==> config.mk <==
export PLATFORM = asap7
export DESIGN_NAME = cp0_irq_ctrl
export DESIGN_NICKNAME = d
export VERILOG_FILES = /design/src/rtl/cp0_irq_ctrl.sv
export SDC_FILE = /design/constraint.sdc
export NUM_CORES = 1
export LEC_CHECK = 0
export ABC_CLOCK_PERIOD_IN_PS = 940
export BUFFER_PORTS_ARGS = -buffer_cell BUFx2_ASAP7_75t_R
export CAP_MARGIN = 15
export CORE_MARGIN = 2.5
export CORE_UTILIZATION = 55
export CORNER = TC
export CTS_CLUSTER_SIZE = 28
export DETAILED_ROUTE_END_ITERATION = 10
export PLACE_DENSITY = 0.91
export SYNTH_ARGS = -nofsm -noshare
export SYNTH_HDL_FRONTEND = slang
export SYNTH_SLANG_ARGS = --single-unit
==> constraint.sdc <==
# times in ps, capacitances in fF
create_clock -name clk -period 940 [get_ports clk]
set_input_delay 235 -clock clk [delete_from_list [all_inputs] [get_ports clk]]
set_output_delay 235 -clock clk [all_outputs]
set_load 1 [all_outputs]
==> src/rtl/cp0_irq_ctrl.sv <==
// Coprocessor 0 for the multicycle MIPS core: Status/Cause/EPC/Count/Compare,
// masked external and timer interrupts, syscall and eret sequencing.
module cp0_irq_ctrl #(
    parameter int               WIDTH      = 32,
    parameter int               NUM_IRQ    = 4,
    parameter logic [WIDTH-1:0] EXC_VECTOR = 32'h0000_0004
) (
    input  logic               clk,
    input  logic               reset,
    input  logic [NUM_IRQ-1:0] irq_i,
    input  logic [4:0]         c0_rd_addr,
    output logic [WIDTH-1:0]   c0_r_data,
    input  logic [4:0]         c0_wr_addr,
    input  logic [WIDTH-1:0]   c0_w_data,
    input  logic               c0_reg_we,
    input  logic               inst_boundary,
    input  logic [WIDTH-1:0]   pc_i,
    input  logic               syscall_i,
    input  logic               eret_i,
    output logic               exc_take,
    output logic [WIDTH-1:0]   exc_vector,
    output logic [WIDTH-1:0]   epc_o
);

    localparam logic [4:0] A_COUNT   = 5'd9;
    localparam logic [4:0] A_COMPARE = 5'd11;
    localparam logic [4:0] A_STATUS  = 5'd12;
    localparam logic [4:0] A_CAUSE   = 5'd13;
    localparam logic [4:0] A_EPC     = 5'd14;
    localparam logic [4:0] EXC_INT   = 5'd0;
    localparam logic [4:0] EXC_SYS   = 5'd8;

    logic               ie, exl, im_t, ti;
    logic [NUM_IRQ-1:0] im, ip, irq_q;
    logic [4:0]         exc_code;
    logic [WIDTH-1:0]   epc, count, compare;

    logic               we_count, we_compare, we_status, we_cause, we_epc;
    logic               int_pend, int_take, epc_capture;
    logic [WIDTH-1:0]   count_inc;
    logic [NUM_IRQ-1:0] ip_set, ip_clr;
    logic               ti_set, ti_clr;
    logic               unused_wdata;

    assign we_count   = c0_reg_we && (c0_wr_addr == A_COUNT);
    assign we_compare = c0_reg_we && (c0_wr_addr == A_COMPARE);
    assign we_status  = c0_reg_we && (c0_wr_addr == A_STATUS);
    assign we_cause   = c0_reg_we && (c0_wr_addr == A_CAUSE);
    assign we_epc     = c0_reg_we && (c0_wr_addr == A_EPC);

    // eret and syscall both pre-empt an interrupt in the same cycle
    assign int_pend    = (|(ip & im)) | (ti & im_t);
    assign int_take    = inst_boundary & ie & ~exl & int_pend & ~eret_i & ~syscall_i;
    assign epc_capture = int_take | (syscall_i & ~exl);
    assign exc_take    = ~reset & (syscall_i | int_take);

    assign count_inc = count + WIDTH'(1);
    assign ip_set    = irq_i & ~irq_q;
    assign ip_clr    = we_cause ? c0_w_data[8 +: NUM_IRQ] : '0;
    assign ti_set    = ~we_count & (count_inc == compare);
    assign ti_clr    = we_compare | (we_cause & c0_w_data[15]);

    assign exc_vector   = EXC_VECTOR;
    assign epc_o        = epc;
    assign unused_wdata = ^c0_w_data;

    always_ff @(posedge clk) begin
        if (reset) begin
            ie       <= 1'b0;
            exl      <= 1'b0;
            im_t     <= 1'b0;
            ti       <= 1'b0;
            im       <= '0;
            ip       <= '0;
            irq_q    <= '0;
            exc_code <= '0;
            epc      <= '0;
            count    <= '0;
            compare  <= '1;
        end else begin
            irq_q <= irq_i;
            count <= we_count ? c0_w_data : count_inc;
            if (we_compare) compare <= c0_w_data;
            if (we_status) begin
                ie   <= c0_w_data[0];
                im   <= c0_w_data[8 +: NUM_IRQ];
                im_t <= c0_w_data[15];
            end
            // hardware exception entry/exit owns EXL, EPC and ExcCode over mtc0
            if (epc_capture)    exl <= 1'b1;
            else if (eret_i)    exl <= 1'b0;
            else if (we_status) exl <= c0_w_data[1];
            if (epc_capture)    epc <= pc_i;
            else if (we_epc)    epc <= c0_w_data;
            if (syscall_i)      exc_code <= EXC_SYS;
            else if (int_take)  exc_code <= EXC_INT;
            // set events win over a same-cycle write-1-to-clear
            ip <= (ip & ~ip_clr) | ip_set;
            ti <= (ti & ~ti_clr) | ti_set;
        end
    end

    always_comb begin
        c0_r_data = '0;
        case (c0_rd_addr)
            A_COUNT:   c0_r_data = count;
            A_COMPARE: c0_r_data = compare;
            A_STATUS: begin
                c0_r_data[0]            = ie;
                c0_r_data[1]            = exl;
                c0_r_data[8 +: NUM_IRQ] = im;
                c0_r_data[15]           = im_t;
            end
            A_CAUSE: begin
                c0_r_data[6:2]          = exc_code;
                c0_r_data[8 +: NUM_IRQ] = ip;
                c0_r_data[15]           = ti;
            end
            A_EPC:     c0_r_data = epc;
            default:   c0_r_data = '0;
        endcase
    end

endmodule
==> results.ini <==
[layout]
stdcell_count = 1080
drive_gt1_share_pct = 40.8
area_delta_synth_final_pct = 14.0
nFillCells = 961
fin_nets = 1054
fin_area_um2 = 118
utilization_pct = 65.3
n_antenna_cell = 0

[sta]
hold_viol_final = 0
rsz0062_at_grt = false
clock_skew_ps = 5.94
fin_setup_tns_ps = 0
min_period_over_period_pct = 80.5
maxSlewViolCount = 0
max_slew.worst_pin.slew_ps = 250
setup_viol = 0
setup_slack_ps = 183
relSlewSlack_pct = 21.9
final.min_clock_period_ps = 757
max_freq_mhz = 1320

[floorplan]
die_height_um = 18.7
die_area_um2 = 350
rows = 49
die_x_um = 18.7
core-area_um2 = 180
ios = 181
start_util_pct = 57.3

[yosys]
syn_avg_cell_area_um2 = 0.121
yosys.area.top_type_share_pct = 31.9
ys.warnings.count = 1
synth_ff_type = DFFHQNx1
ys_seq_elements = 113
syn-cell-area_um2 = 103
yosysTopAreaCell = DFFHQNx1
ys_seq_area_share_pct = 31.9
synthCells = 856
synthTopCellsByCount = 113 x DFFHQNx1, 104 x AO21x1, 88 x NAND2x1
synth_cell_types = 34
synth_most_common_cell = DFFHQNx1
yosys-top-cells-area = DFFHQNx1 32%, AO21x1 8.8%, NAND2x1 7.5%
async_reset_ff_share_pct = 0

[cts]
cts_buffer_depth = 2
cts_buffers = 17
post_cts_resized = 0
clock_sinks = 113
cts_setup_buffers = 0
postCtsHoldBufs = 0
clk_pin_slew_ps = 14
clk_latency_ps = 85
htree_num_levels = 4
clockRootBuffer = BUFx4
cts_tree = done

[hold_path]
min_path_type = register to register

[routing]
vias_per_cell = 7.52
wl_per_cell_um = 2.49
routed_wl_um = 2680
drt_iter0_markers = 211
drcViolationCount = 0
vias = 8118
first_pass_iters = 4
ant_nets = 0

[pwr]
power.switching_w = 0.0000892
power_density_nw_per_um2 = 3260
intPower_w = 0.000294
leakagePower_nw = 116
peakVddDrop_mv = 1.30
switching_share_pct = 23.3
clkPwrFrac_pct = 48.0
seq_power_share_pct = 40.4
combPwrFrac_pct = 11.6

[global_route]
use_m2_pct = 18.6
grt_use_m3_pct = 17.1
busiest_layer = M2
overflow = 0
grt_max_degree = 77
track_usage_pct = 9.10
grt_pass1_wl_um = 4020
grt_pass1_vias = 7518
m4_usage_pct = 4.93

[worst_setup_path]
worst_ep_required_time_ps = 705
endpoint_kind = output pin
start_kind = input port
slowest_delay_ps = 109
crit_chain = BUFx2, INVx1, OR3x1, OR3x1, OA222x2, INVx1, BUFx2
crit_slowest_cell = OR3x1
worstPathArrival_ps = 522
path_class = input port to output pin
crit_fanout = 32

[placement]
place_area_um2 = 112
place_congestion = 0.545
hpwl_um = 1990
dp.cells = 1049
preCtsSetupSlack_ps = 191
port_buffers = 148

[flow_run]
maxCapViolations = 0

[outcome]
status = completed

## cells by family after synthesis
| logic type | Yosys count | synth area share [%] |
|---|---|---|
| AND/OR/NAND/NOR | 298 | 26.2 |
| other | 2 | 0.0848 |
| AO/OA/AOI/OAI | 218 | 23.6 |
| XOR/XNOR | 50 | 7.87 |
| flip-flops | 113 | 31.9 |
| buffers and inverters | 175 | 10.3 |
## registers in the layout (all words and copies together) (netlist names)
register  cells
epc_o        32
irq_q         4
compare      32
ie            1
im            4
ip            4
count        32
ti            1
im_t          1
exl           1
exc_code      1
## critical path: cells and delay by family
| family | cells | cell delay (ps) |
|---|---|---|
| simple gates | 2 | 143 |
| compound gates | 1 | 73 |
| buf+inv | 4 | 53 |
## placed cells by master, fill, tap and decap left out, types with 6 or more instances in the layout
| cell | n |
|---|---|
| OA211x2 | 47 |
| AO21x1 | 104 |
| DFFHQNx1 | 113 |
| AND2x2 | 34 |
| OA222x2 | 32 |
| BUFx2 | 149 |
| OR4x1 | 11 |
| BUFx10 | 20 |
| OAI21x1 | 8 |
| NAND2x1 | 88 |
| OR2x2 | 44 |
| OA21x2 | 9 |
| INVx1 | 86 |
| OR3x1 | 26 |
| AND4x1 | 9 |
| XOR2x2 | 16 |
| TIELOx1 | 31 |
| XNOR2x2 | 27 |
| NOR2x1 | 50 |
| XNOR2x1 | 7 |
| AND3x1 | 20 |
| AO32x1 | 6 |
## worst paths after layout
path | depth (start not counted) | to | from | slack [ps]
worst min-delay path | 1 | ip[1] | irq_q[1] | 54
worst min register to register | 1 | ip[1] | irq_q[1] | 54
worst max-delay path | 7 | c0_r_data[29] | c0_rd_addr[1] | 183
worst max register to register | 8 | ti | count[0] | 438
## power groups by stage
| stage | combinational (W) | clock, W | sequential, W |
|---|---|---|---|
| 6_report | 0.0000446 | 0.000184 | 0.000155 |
| 5_1_grt | 0.0000472 | 0.000189 | 0.000155 |
| 4_1_cts | 0.0000447 | 0.000184 | 0.000155 |
| 3_5_place_dp | 0.0000444 | 0 | 0.000159 |
| 3_3_place_gp | 0.0000439 | 0 | 0.000159 |
| 2_1_floorplan | 0.0000327 | 0 | 0.000157 |
## layer usage
metal	vias to the layer above	part of all wire [%]	routed length, µm
M7	-	0	0
M6	0	0	0
M5	2	6.9	184
M4	124	15	403
M3	616	45	1200
M2	4287	34	901
M1	3089	-	-
## cell type report
type	count	area [µm²]	area share [%]
multi-input combinational	566	59.5	50.6
sequential	113	33.0	28.0
timing repair buffer	153	11.3	9.59
clock buffer	27	5.48	4.66
inverter	87	3.82	3.25
tap	98	2.86	2.43
tie	32	1.40	1.19
clock inverter	4	0.321	0.273
## metrics by stage
step / hold WS, ps / total power, W
2_1_floorplan: 52.7 / 0.000190
3_3_place_gp: 53.1 / 0.000203
3_5_place_dp: 54.0 / 0.000203
4_1_cts: 54.1 / 0.000384
5_1_grt: 55.1 / 0.000392
6_report: 53.5 / 0.000383
Note: power is estimated with default switching activity, not from simulation.
